===== src/rtl/apb_uart_fifo_bridge_if.sv =====
// APB slave bus plus UART rx/tx byte streams seen by apb_uart_fifo_bridge.
interface apb_uart_fifo_bridge_if #(
  parameter int ADDR_WIDTH = 32,
  parameter int DATA_WIDTH = 8
);
  logic [ADDR_WIDTH-1:0] paddr;
  logic                  pselx;
  logic                  penable;
  logic                  pwrite;
  logic [DATA_WIDTH-1:0] pwdata;
  logic                  pready;
  logic [DATA_WIDTH-1:0] prdata;
  logic                  pslverr;
  logic                  rx_valid;
  logic                  rx_ready;
  logic [DATA_WIDTH-1:0] rx_data;
  logic                  tx_ready;
  logic                  tx_valid;
  logic [DATA_WIDTH-1:0] tx_data;
  logic                  irq;

  modport slave (
    input  paddr, pselx, penable, pwrite, pwdata, rx_valid, rx_data, tx_ready,
    output pready, prdata, pslverr, rx_ready, tx_valid, tx_data, irq
  );

  modport master (
    output paddr, pselx, penable, pwrite, pwdata, rx_valid, rx_data, tx_ready,
    input  pready, prdata, pslverr, rx_ready, tx_valid, tx_data, irq
  );
endinterface


===== src/rtl/apb_uart_fifo_bridge.sv =====
// Zero-wait-state APB slave with RX/TX byte FIFOs, TX send FSM, overrun flag and level irq.
// Optional internal TX->RX loopback (CTRL bit5) is built only when APB_UART_LOOPBACK_EN is defined.

module apb_uart_fifo_bridge_fifo #(
  parameter int DW    = 8,
  parameter int DEPTH = 16
) (
  input  logic          clk_i,
  input  logic          rst_ni,
  input  logic          flush_i,
  input  logic          push_i,
  input  logic [DW-1:0] push_dat_i,
  input  logic          pop_i,
  output logic [DW-1:0] head_o,
  output logic          empty_o,
  output logic          full_o
);
  localparam int AW = $clog2(DEPTH);
  localparam int CW = AW + 1;

  logic [DW-1:0] mem_q [DEPTH];
  logic [AW-1:0] wr_ptr_q, rd_ptr_q;
  logic [CW-1:0] cnt_q;
  logic          do_push, do_pop;

  assign empty_o = (cnt_q == '0);
  assign full_o  = (cnt_q == CW'(DEPTH));
  assign head_o  = mem_q[rd_ptr_q];
  assign do_push = push_i & ~full_o;
  assign do_pop  = pop_i & ~empty_o;

  always_ff @(posedge clk_i) begin
    if (do_push && !flush_i) mem_q[wr_ptr_q] <= push_dat_i;
  end

  always_ff @(posedge clk_i or negedge rst_ni) begin
    if (!rst_ni) begin
      wr_ptr_q <= '0;
      rd_ptr_q <= '0;
      cnt_q    <= '0;
    end else if (flush_i) begin
      wr_ptr_q <= '0;
      rd_ptr_q <= '0;
      cnt_q    <= '0;
    end else begin
      if (do_push) wr_ptr_q <= wr_ptr_q + AW'(1);
      if (do_pop)  rd_ptr_q <= rd_ptr_q + AW'(1);
      case ({do_push, do_pop})
        2'b10:   cnt_q <= cnt_q + CW'(1);
        2'b01:   cnt_q <= cnt_q - CW'(1);
        default: cnt_q <= cnt_q;
      endcase
    end
  end
endmodule

module apb_uart_fifo_bridge #(
  parameter int ADDR_WIDTH = 32,
  parameter int DATA_WIDTH = 8,
  parameter int RX_DEPTH   = 16,
  parameter int TX_DEPTH   = 16
) (
  input logic                   pclk,
  input logic                   prstn,
  apb_uart_fifo_bridge_if.slave bus
);
  localparam logic [3:0] A_TXDATA = 4'h0;
  localparam logic [3:0] A_RXDATA = 4'h1;
  localparam logic [3:0] A_STATUS = 4'h2;
  localparam logic [3:0] A_CTRL   = 4'h3;

  typedef enum logic {S_IDLE, S_SEND} tx_state_e;

  logic [ADDR_WIDTH-1:0] paddr_w;
  logic [3:0]            addr;
  logic                  acc, wr, rd, err;
  logic [DATA_WIDTH-1:0] rdata, status, ctrl_rd;
  logic [2:0]            ctrl_q, ctrl_d;    // {irq_en, rx_en, tx_en}
  logic                  ctrl_wr, clr_ov, flush;
  logic                  ov_q, ov_d, irq_q, rx_rdy_q, loopback;
  tx_state_e             state_q, state_d;
  logic                  tx_vld_q, tx_vld_d, tx_pop, tx_fire;
  logic [DATA_WIDTH-1:0] tx_dat_q, tx_dat_d;
  logic [DATA_WIDTH-1:0] rx_head, tx_head, rx_in_dat;
  logic                  rx_empty, rx_full, tx_empty, tx_full, rx_in_vld, rx_pop, tx_push;
  logic                  unused_bits;

  assign paddr_w     = bus.paddr;
  assign addr        = paddr_w[3:0];
  assign unused_bits = ^{paddr_w, bus.pwdata};
  assign acc         = bus.pselx & bus.penable;
  assign wr          = acc & bus.pwrite;
  assign rd          = acc & ~bus.pwrite;

  assign ctrl_wr = wr & (addr == A_CTRL);
  assign clr_ov  = ctrl_wr & bus.pwdata[3];
  assign flush   = ctrl_wr & bus.pwdata[4];
  assign ctrl_d  = ctrl_wr ? bus.pwdata[2:0] : ctrl_q;
  assign tx_push = wr & (addr == A_TXDATA);
  assign rx_pop  = rd & (addr == A_RXDATA);

`ifdef APB_UART_LOOPBACK_EN
  logic lb_q;
  always_ff @(posedge pclk or negedge prstn) begin
    if (!prstn)       lb_q <= 1'b0;
    else if (ctrl_wr) lb_q <= bus.pwdata[5];
  end
  assign loopback = lb_q;
`else
  assign loopback = 1'b0;
`endif

  assign status  = {{(DATA_WIDTH-5){1'b0}}, ov_q, tx_full, tx_empty, rx_full, ~rx_empty};
  assign ctrl_rd = {{(DATA_WIDTH-6){1'b0}}, loopback, 2'b00, ctrl_q};

  // Errors use pre-edge full/empty, so a same-cycle pop never rescues a push.
  always_comb begin
    err   = 1'b0;
    rdata = '0;
    case (addr)
      A_TXDATA: err = ~bus.pwrite | tx_full;
      A_RXDATA: begin
        err = bus.pwrite | rx_empty;
        if (!rx_empty) rdata = rx_head;
      end
      A_STATUS: begin
        err   = bus.pwrite;
        rdata = status;
      end
      A_CTRL:   rdata = ctrl_rd;
      default:  err = 1'b1;
    endcase
  end

  assign bus.pready  = acc;
  assign bus.pslverr = acc & err;
  assign bus.prdata  = rd ? rdata : '0;

  always_comb begin
    state_d  = state_q;
    tx_vld_d = tx_vld_q;
    tx_dat_d = tx_dat_q;
    tx_pop   = 1'b0;
    tx_fire  = 1'b0;
    case (state_q)
      S_IDLE: begin
        if (ctrl_q[0] && !tx_empty) begin
          tx_dat_d = tx_head;
          tx_vld_d = 1'b1;
          tx_pop   = 1'b1;
          state_d  = S_SEND;
        end
      end
      S_SEND: begin
        // tx_en is only sampled at handshake boundaries, so a byte in flight always completes.
        if (bus.tx_ready || loopback) begin
          tx_fire = 1'b1;
          if (ctrl_q[0] && !tx_empty) begin
            tx_dat_d = tx_head;
            tx_pop   = 1'b1;
          end else begin
            tx_vld_d = 1'b0;
            state_d  = S_IDLE;
          end
        end
      end
      default: state_d = S_IDLE;
    endcase
  end

  assign rx_in_vld = (bus.rx_valid & bus.rx_ready) | (tx_fire & loopback);
  assign rx_in_dat = loopback ? tx_dat_q : bus.rx_data;
  assign ov_d      = (rx_in_vld & rx_full) | (ov_q & ~clr_ov);

  always_ff @(posedge pclk or negedge prstn) begin
    if (!prstn) begin
      ctrl_q   <= 3'b011;
      ov_q     <= 1'b0;
      irq_q    <= 1'b0;
      rx_rdy_q <= 1'b0;
      state_q  <= S_IDLE;
      tx_vld_q <= 1'b0;
      tx_dat_q <= '0;
    end else begin
      ctrl_q   <= ctrl_d;
      ov_q     <= ov_d;
      irq_q    <= ctrl_q[2] & (~rx_empty | ov_q);
      rx_rdy_q <= ctrl_q[1];
      state_q  <= state_d;
      tx_vld_q <= tx_vld_d;
      tx_dat_q <= tx_dat_d;
    end
  end

  assign bus.rx_ready = rx_rdy_q & ~loopback;
  assign bus.tx_valid = tx_vld_q & ~loopback;
  assign bus.tx_data  = tx_dat_q;
  assign bus.irq      = irq_q;

  apb_uart_fifo_bridge_fifo #(.DW(DATA_WIDTH), .DEPTH(RX_DEPTH)) u_rx_fifo (
    .clk_i(pclk), .rst_ni(prstn), .flush_i(flush),
    .push_i(rx_in_vld), .push_dat_i(rx_in_dat), .pop_i(rx_pop),
    .head_o(rx_head), .empty_o(rx_empty), .full_o(rx_full)
  );

  apb_uart_fifo_bridge_fifo #(.DW(DATA_WIDTH), .DEPTH(TX_DEPTH)) u_tx_fifo (
    .clk_i(pclk), .rst_ni(prstn), .flush_i(flush),
    .push_i(tx_push), .push_dat_i(bus.pwdata), .pop_i(tx_pop),
    .head_o(tx_head), .empty_o(tx_empty), .full_o(tx_full)
  );
endmodule


===== src/flat_wrapper.sv =====
// flat-port wrapper written by rule: the top's interface ports become plain ports
module apb_uart_fifo_bridge_flat 
#(
  parameter int ADDR_WIDTH = 32,
  parameter int DATA_WIDTH = 8,
  parameter int RX_DEPTH   = 16,
  parameter int TX_DEPTH   = 16
)
  (pclk, prstn, bus_paddr, bus_pselx, bus_penable, bus_pwrite, bus_pwdata, bus_rx_valid, bus_rx_data, bus_tx_ready, bus_pready, bus_prdata, bus_pslverr, bus_rx_ready, bus_tx_valid, bus_tx_data, bus_irq);
  apb_uart_fifo_bridge_if #(.ADDR_WIDTH(ADDR_WIDTH), .DATA_WIDTH(DATA_WIDTH)) bus_i ();
  input logic pclk;
  input logic prstn;
  input wire logic [$bits(bus_i.paddr)-1:0] bus_paddr;
  input wire logic [$bits(bus_i.pselx)-1:0] bus_pselx;
  input wire logic [$bits(bus_i.penable)-1:0] bus_penable;
  input wire logic [$bits(bus_i.pwrite)-1:0] bus_pwrite;
  input wire logic [$bits(bus_i.pwdata)-1:0] bus_pwdata;
  input wire logic [$bits(bus_i.rx_valid)-1:0] bus_rx_valid;
  input wire logic [$bits(bus_i.rx_data)-1:0] bus_rx_data;
  input wire logic [$bits(bus_i.tx_ready)-1:0] bus_tx_ready;
  output wire logic [$bits(bus_i.pready)-1:0] bus_pready;
  output wire logic [$bits(bus_i.prdata)-1:0] bus_prdata;
  output wire logic [$bits(bus_i.pslverr)-1:0] bus_pslverr;
  output wire logic [$bits(bus_i.rx_ready)-1:0] bus_rx_ready;
  output wire logic [$bits(bus_i.tx_valid)-1:0] bus_tx_valid;
  output wire logic [$bits(bus_i.tx_data)-1:0] bus_tx_data;
  output wire logic [$bits(bus_i.irq)-1:0] bus_irq;
  assign bus_i.paddr = bus_paddr;
  assign bus_i.pselx = bus_pselx;
  assign bus_i.penable = bus_penable;
  assign bus_i.pwrite = bus_pwrite;
  assign bus_i.pwdata = bus_pwdata;
  assign bus_i.rx_valid = bus_rx_valid;
  assign bus_i.rx_data = bus_rx_data;
  assign bus_i.tx_ready = bus_tx_ready;
  assign bus_pready = bus_i.pready;
  assign bus_prdata = bus_i.prdata;
  assign bus_pslverr = bus_i.pslverr;
  assign bus_rx_ready = bus_i.rx_ready;
  assign bus_tx_valid = bus_i.tx_valid;
  assign bus_tx_data = bus_i.tx_data;
  assign bus_irq = bus_i.irq;
  apb_uart_fifo_bridge #(.ADDR_WIDTH(ADDR_WIDTH), .DATA_WIDTH(DATA_WIDTH), .RX_DEPTH(RX_DEPTH), .TX_DEPTH(TX_DEPTH)) u_core (.pclk(pclk), .prstn(prstn), .bus(bus_i));
endmodule

===== config.mk =====
export PLATFORM = ihp-sg13g2
export DESIGN_NAME = apb_uart_fifo_bridge_flat
export DESIGN_NICKNAME = d
export VERILOG_FILES = /design/src/rtl/apb_uart_fifo_bridge_if.sv /design/src/rtl/apb_uart_fifo_bridge.sv /design/src/flat_wrapper.sv
export SDC_FILE = /design/constraint.sdc
export NUM_CORES = 1
export LEC_CHECK = 0
export ABC_CLOCK_PERIOD_IN_PS = 3700
export BUFFER_PORTS_ARGS = -buffer_cell sg13g2_buf_2
export CAP_MARGIN = 25
export CORE_ASPECT_RATIO = 1.2
export CORE_UTILIZATION = 55
export CTS_BUF_LIST = sg13g2_buf_8
export CTS_CLUSTER_SIZE = 7
export DETAILED_ROUTE_END_ITERATION = 8
export PLACE_DENSITY = 0.77
export SLEW_MARGIN = 20
export SYNTH_ARGS = -nofsm -noshare
export SYNTH_HDL_FRONTEND = slang
export SYNTH_SLANG_ARGS = --single-unit

===== constraint.sdc =====
create_clock -name pclk -period 3.7 [get_ports pclk]
set_input_delay 0.37 -clock pclk [delete_from_list [all_inputs] [get_ports pclk]]
set_output_delay 0.37 -clock pclk [all_outputs]
set_load 0.1 [all_outputs]

After elaboration in Yosys (flattened, before gate mapping). Memories as Yosys holds them, arrays and structs flattened. Index checks and enable logic that the tools add are counted.

Register bits after elaboration: 42. Bits in latches: 0. Bits in writable memories: 256. ROM bits: 0. Input bits: 55. Output and inout bits: 21. Logic and storage cells: 110. Memories: 2.

$add $sub $neg: 8. Multiply operators: 0. Div/mod/pow operators: 0. $lt $le $gt $ge: 0. Eq/ne operators: 12. Shifts and indexed selects: 0. Multiplexer cells: 32. Bitwise logic cells: 28. Reduce and logical (&&, ||, !) cells: 15.

Memories: u_core.u_rx_fifo.mem_q (depth 16, bits a word 8, read ports 1, clocked after Yosys merged registers in 0, wr ports 1, RTL line apb_uart_fifo_bridge.sv:21) `logic [DW-1:0] mem_q [DEPTH];`; u_core.u_tx_fifo.mem_q (depth 16, bits a word 8, read ports 1, clocked after Yosys merged registers in 0, wr ports 1, RTL line apb_uart_fifo_bridge.sv:21).

Operator list (count): 4-bit two-way mux (8); 8-bit two-way mux (4); 8-bit one-hot mux with 3 select lines (1); 5-bit one-hot mux with 2 select lines (2); 1-bit bitwise AND (17); 4-bit by 1-bit adder with 4-bit output (second input constant) (4); 8-bit one-hot mux with 2 select lines (1); 5-bit by 1-bit adder with 5-bit output (second input constant) (2); 5-bit == test (second input constant) (2); 5-bit zero test (2); 1-bit two-way mux (10); 5-bit two-way mux (2); 5-bit by 1-bit subtractor with 5-bit output (second input constant) (2); 4-bit by 2-bit == test with 1-bit output (second input constant) (2); 2-bit nonzero test (4); 1-bit inverter (7); 1-bit one-hot mux with 2 select lines (3); 3-bit nonzero test (2); 2-bit by 1-bit == test with 1-bit output (second input constant) (2); 2-bit == test (second input constant) (2); 4-bit by 1-bit == test with 1-bit output (second input constant) (1); 4-bit zero test (1); 2-bit inequality test (second input constant) (2); 1-bit bitwise OR (4); other kinds (5) (8).

Depth between registers and ports, before layout.
Depth after elaboration: 10. Depth in mapped cells: 8. Gate-level depth less buffers: 6.

Cells and area by module. From an unflattened synthesis, not the netlist that was laid out.

Cells, all modules: 1057. Area, all modules: 26507.4 sq um.

Modules (own cells, without submodules): apb_uart_fifo_bridge_fifo (u_core.u_rx_fifo) (instances 1, cells an instance 489, area each 12582.3 sq um, seq. area each 6907.4 sq um); apb_uart_fifo_bridge_fifo (u_core.u_tx_fifo) (instances 1, cells an instance 478, area each 12368.4 sq um, seq. area each 6907.4 sq um); apb_uart_fifo_bridge (instances 1, cells an instance 90, area each 1556.6 sq um, seq. area each 783.8 sq um).

Worst setup path after synthesis. No wires, ideal clock.

Path type: register to output. Start: register u_core.u_rx_fifo.rd_ptr_q[0]. End: output bus_prdata[0]. Arrival: 1632 ps. Data required time: 3330 ps. Setup slack: 1698 ps. Cell stages (with the launch flop): 7. Buffers on the path: 2. Cells stage by stage: dfrbpq_1 > buf_2 > buf_1 > mux4_1 > mux2_1 > a21oi_1 > o21ai_1.

Longest elaborated chain between the ends: 4.

RTL lines: start: declaration (RTL line apb_uart_fifo_bridge.sv:22) `logic [AW-1:0] wr_ptr_q, rd_ptr_q;`; start signal: assignment (RTL line apb_uart_fifo_bridge.sv:47) `if (do_pop) rd_ptr_q <= rd_ptr_q + AW'(1);`; memory 16 x 8 bit; 8-bit two-way mux (RTL line apb_uart_fifo_bridge.sv:124) `if (!rx_empty) rdata = rx_head;`; 8-bit one-hot mux with 3 select lines (RTL line apb_uart_fifo_bridge.sv:120) `case (addr)`; 8-bit two-way mux (RTL line apb_uart_fifo_bridge.sv:137) `assign bus.prdata = rd ? rdata : '0;`; end: declaration (RTL line flat_wrapper.sv:22) `output wire logic [$bits(bus_i.prdata)-1:0] bus_prdata;`.

Every way passes these cells.

Final worst setup path.
Start: register u_core.u_rx_fifo.rd_ptr_q[0]. End: output bus_prdata[4].

Same word-level chain as after synthesis.

==> results_dict.tcl <==
set metrics [dict create \
    num_vias 8311 \
    antenna_found_initial 0 \
    worstRegToRegCells 5 \
    h-tree-depth 3 \
    crit_path_max_fanout 8 \
    fp.coreArea_um2 46200 \
    rsz_0062_raised_after_global_routing "false" \
    cts_repair_resize_count 0 \
    tns_ps 0 \
    drt_first_iter_violations 389 \
    setup.worst_path.class "flop to output pin" \
    gp_congestion 0.510 \
    clock_sink_count 298 \
    vdd.ir_drop.worst_mv 3.47 \
    grt_overflow 0 \
    layoutNonFillerInstCount 1321 \
    crit-reg2reg-capture "u_core.u_tx_fifo.mem_q[14][2]" \
    hold-path-cell-count 2 \
    synthDominantCellAreaShare 0.565 \
    floorplan.die.width_um 233 \
    placed_cells 1263 \
    synth_simple_gate_area_frac 0.0551 \
    r2r_slack_ps 1700 \
    maximum_count_of_clock_buffers_along_a_single_path 3 \
    startpoint_type "flop" \
    floorplan.initialDensity 0.559 \
    drt.antenna.violating_nets 0 \
    route.detailed.vias_per_inst 6.29 \
    finalNetCount 1372 \
    clk_skew_ps 13.3 \
    stdcell_area_um2 28900 \
    hold_class "input pin to flop" \
    vias_in_the_first_global_route 8927 \
    finalHoldWorstSlack_ps 272 \
    cts_hold_buf 0 \
    boundaryPins 76 \
    postLayoutCoreUtil 0.625 \
    placement_rows 62 \
    worstSkewPairLatency_ps 290 \
    max_freq_mhz 392 \
    tightest_slew_ps 893 \
    hold-path-endpoint "u_core.ctrl_q[0]" \
    tritoncts "done" \
    maxcap_violations 0 \
    overall_routing_resource_usage 0.0889 \
    synthTopCellsByArea "dfrbpq_1, mux2_1, mux4_1" \
    worst_slew_margin_relative_to_its_limit 0.644 \
    wl_per_cell_um 32.2 \
    die_y_extent_um 272 \
    postCtsSetupRepairBufs 0 \
    run_status "complete, no violations" \
    leakagePower_nw 1280 \
    detailedPlacementHpwl_um 31200 \
    io_buffers 47 \
    syn_to_final_growth_pct 11.9 \
    n_antenna_cell 0 \
    drc 0 \
    report.final.hold_viol_count 0 \
    postPlaceCellArea_um2 27500 \
    compound_gate_fraction_of_synth_area 0.0189 \
    combinational_family_with_the_most_area_after_synthesis "multiplexers" \
    muxShareOfSynthArea 0.304 \
    power.density_cell_area_nw_per_um2 338 \
    yosysWarningCount 1 \
    n_fill_cell 2079 \
    slew_violations 0 \
    post-route-period-util 0.690 \
    grt_max_degree 9 \
    ys_seq_area_frac 0.565 \
    yosys.cell_types.count 35 \
    drive_above_1_share 0.0855 \
    worstSetupEndpointType "output pin" \
    worst-endpoint-required_ps 3330 \
    synth.avg_cell_area_um2 25.8 \
    hp-start "bus_pwdata[0]" \
    final.min_clock_period_ps 2550 \
    setup_viol 0 \
    reg2reg_from "u_core.u_tx_fifo.cnt_q[0]" \
    num_tap_cells 0 \
    numCtsBuffers 52 \
    drt_pre_antenna_iters 4 \
    max_fanout_violation_count 0 \
    synthesis.instances 1002 \
    synth_area_um2 25800 \
    cp_data_arrival_time_ps 2180 \
    synth_xor_area_frac 0.0118 \
    worst_setup_hold_path_clk_slew_ps 30 \
    postRouteWirelength_um 42500 \
    grt_first_pass_wirelength_um 65000 \
    cts.root.buffer_cell "buf_8" \
    die_area_um2 63400 \
    ys_ff_latch 298 \
    startpoint "u_core.u_rx_fifo.rd_ptr_q[0]" \
    post-synth-top-area-cell "dfrbpq_1" \
]
==> metal layers <==
layer | up-vias | share of wire | routed length (µm) | track usage
Metal1 | 4328 | - | - | -
Metal2 | 3868 | 0.56 | 23800 | 0.231
Metal3 | 115 | 0.42 | 17900 | 0.134
Metal4 | 0 | 0.020 | 829 | 0.00132
Metal5 | - | 0 | 0 | 0
==> logic make-up after synthesis <==
family                 count (synthesis)
flip-flops                           298
XOR/XNOR                              21
other                                  1
multiplexers                         351
AO/OA/AOI/OAI                         46
buffers and inverters                127
AND/OR/NAND/NOR                      158
==> per-stage QoR <==
stage / setup WS, ps / power [mW]
floorplan: 1700 / 7.50
global route: 962 / 10.1
finish: 1150 / 9.77
global placement: 1340 / 7.78
CTS: 1090 / 9.80
detailed placement: 1320 / 7.83
==> state kept, by name, summed over array words and instances, names as in the netlist <==
signal                     cells
u_core.u_rx_fifo.mem_q       128
u_core.u_tx_fifo.mem_q       128
u_core.bus.tx_data             8
u_core.u_rx_fifo.cnt_q         5
u_core.u_tx_fifo.cnt_q         5
u_core.u_rx_fifo.rd_ptr_q      4
u_core.u_rx_fifo.wr_ptr_q      4
u_core.u_tx_fifo.rd_ptr_q      4
u_core.u_tx_fifo.wr_ptr_q      4
u_core.ctrl_q                  3
u_core.bus.irq                 1
u_core.ov_q                    1
u_core.rx_rdy_q                1
u_core.state_q                 1
u_core.tx_vld_q                1
==> synth_stat cells, drive strengths merged <==
cell type,instances
and3,5
tiehi,1
nand3,21
a221oi,3
nand3b,7
nor2,43
or2,1
inv,14
nand2b,1
nor2b,10
a21oi,12
nand4,7
buf,113
and2,15
o21ai,7
nand2,28
xnor2,12
xor2,9
a22oi,18
a21o,6
or3,1
mux4,74
mux2,277
nor4,12
nor3,7
dfrbpq,298
==> area by class of cell <==
class | instances | area (µm²) | area share
sequential | 298 | 14600 | 0.505
multi-input combinational | 576 | 10100 | 0.348
tie | 256 | 1860 | 0.0643
clock buffer | 58 | 1370 | 0.0473
timing repair buffer | 119 | 951 | 0.0329
inverter | 14 | 76.2 | 0.00264
==> report_power, final <==
part | internal, mW | switching [mW] | total (mW)
Clock | 1.15 | 0.830 | 1.98
Sequential | 5.47 | 0.343 | 5.82
Combinational | 1.28 | 0.692 | 1.98
==> worst max-delay path: stages (launching register included) <==
cell and delay, ps:
dfrbpq_1 310, buf_1 350, buf_2 310, mux4_1 300
a22oi_1 90, nand2_1 130, a22oi_1 150, inv_1 60
buf_2 190
==> how the worst max path moves through the flow <==
stage,endpoint,slack [ps],cells after the start
2_1_floorplan,bus_prdata[0],1700,6
3_3_place_gp,u_core.u_rx_fifo.mem_q[9][1],1340,7
3_5_place_dp,u_core.u_rx_fifo.mem_q[9][3],1320,7
4_1_cts,bus_prdata[4],1090,8
5_1_grt,bus_prdata[4],960,8
6_report,bus_prdata[4],1150,8
==> layout by cell type (no fill, tap or decap), drive strengths merged <==
master	instances
a21o	6
nand4	7
mux2	277
buf	177
tiehi	256
a22oi	18
dfrbpq	298
nor2b	10
and3	5
nor3	7
xor2	9
a21oi	12
or3	1
nor2	43
nand2b	1
nand3	21
nand2	28
o21ai	7
inv	14
and2	15
nand3b	7
nor4	12
xnor2	12
mux4	74
a221oi	3
or2	1
Note: power is estimated with default switching activity, not from simulation.
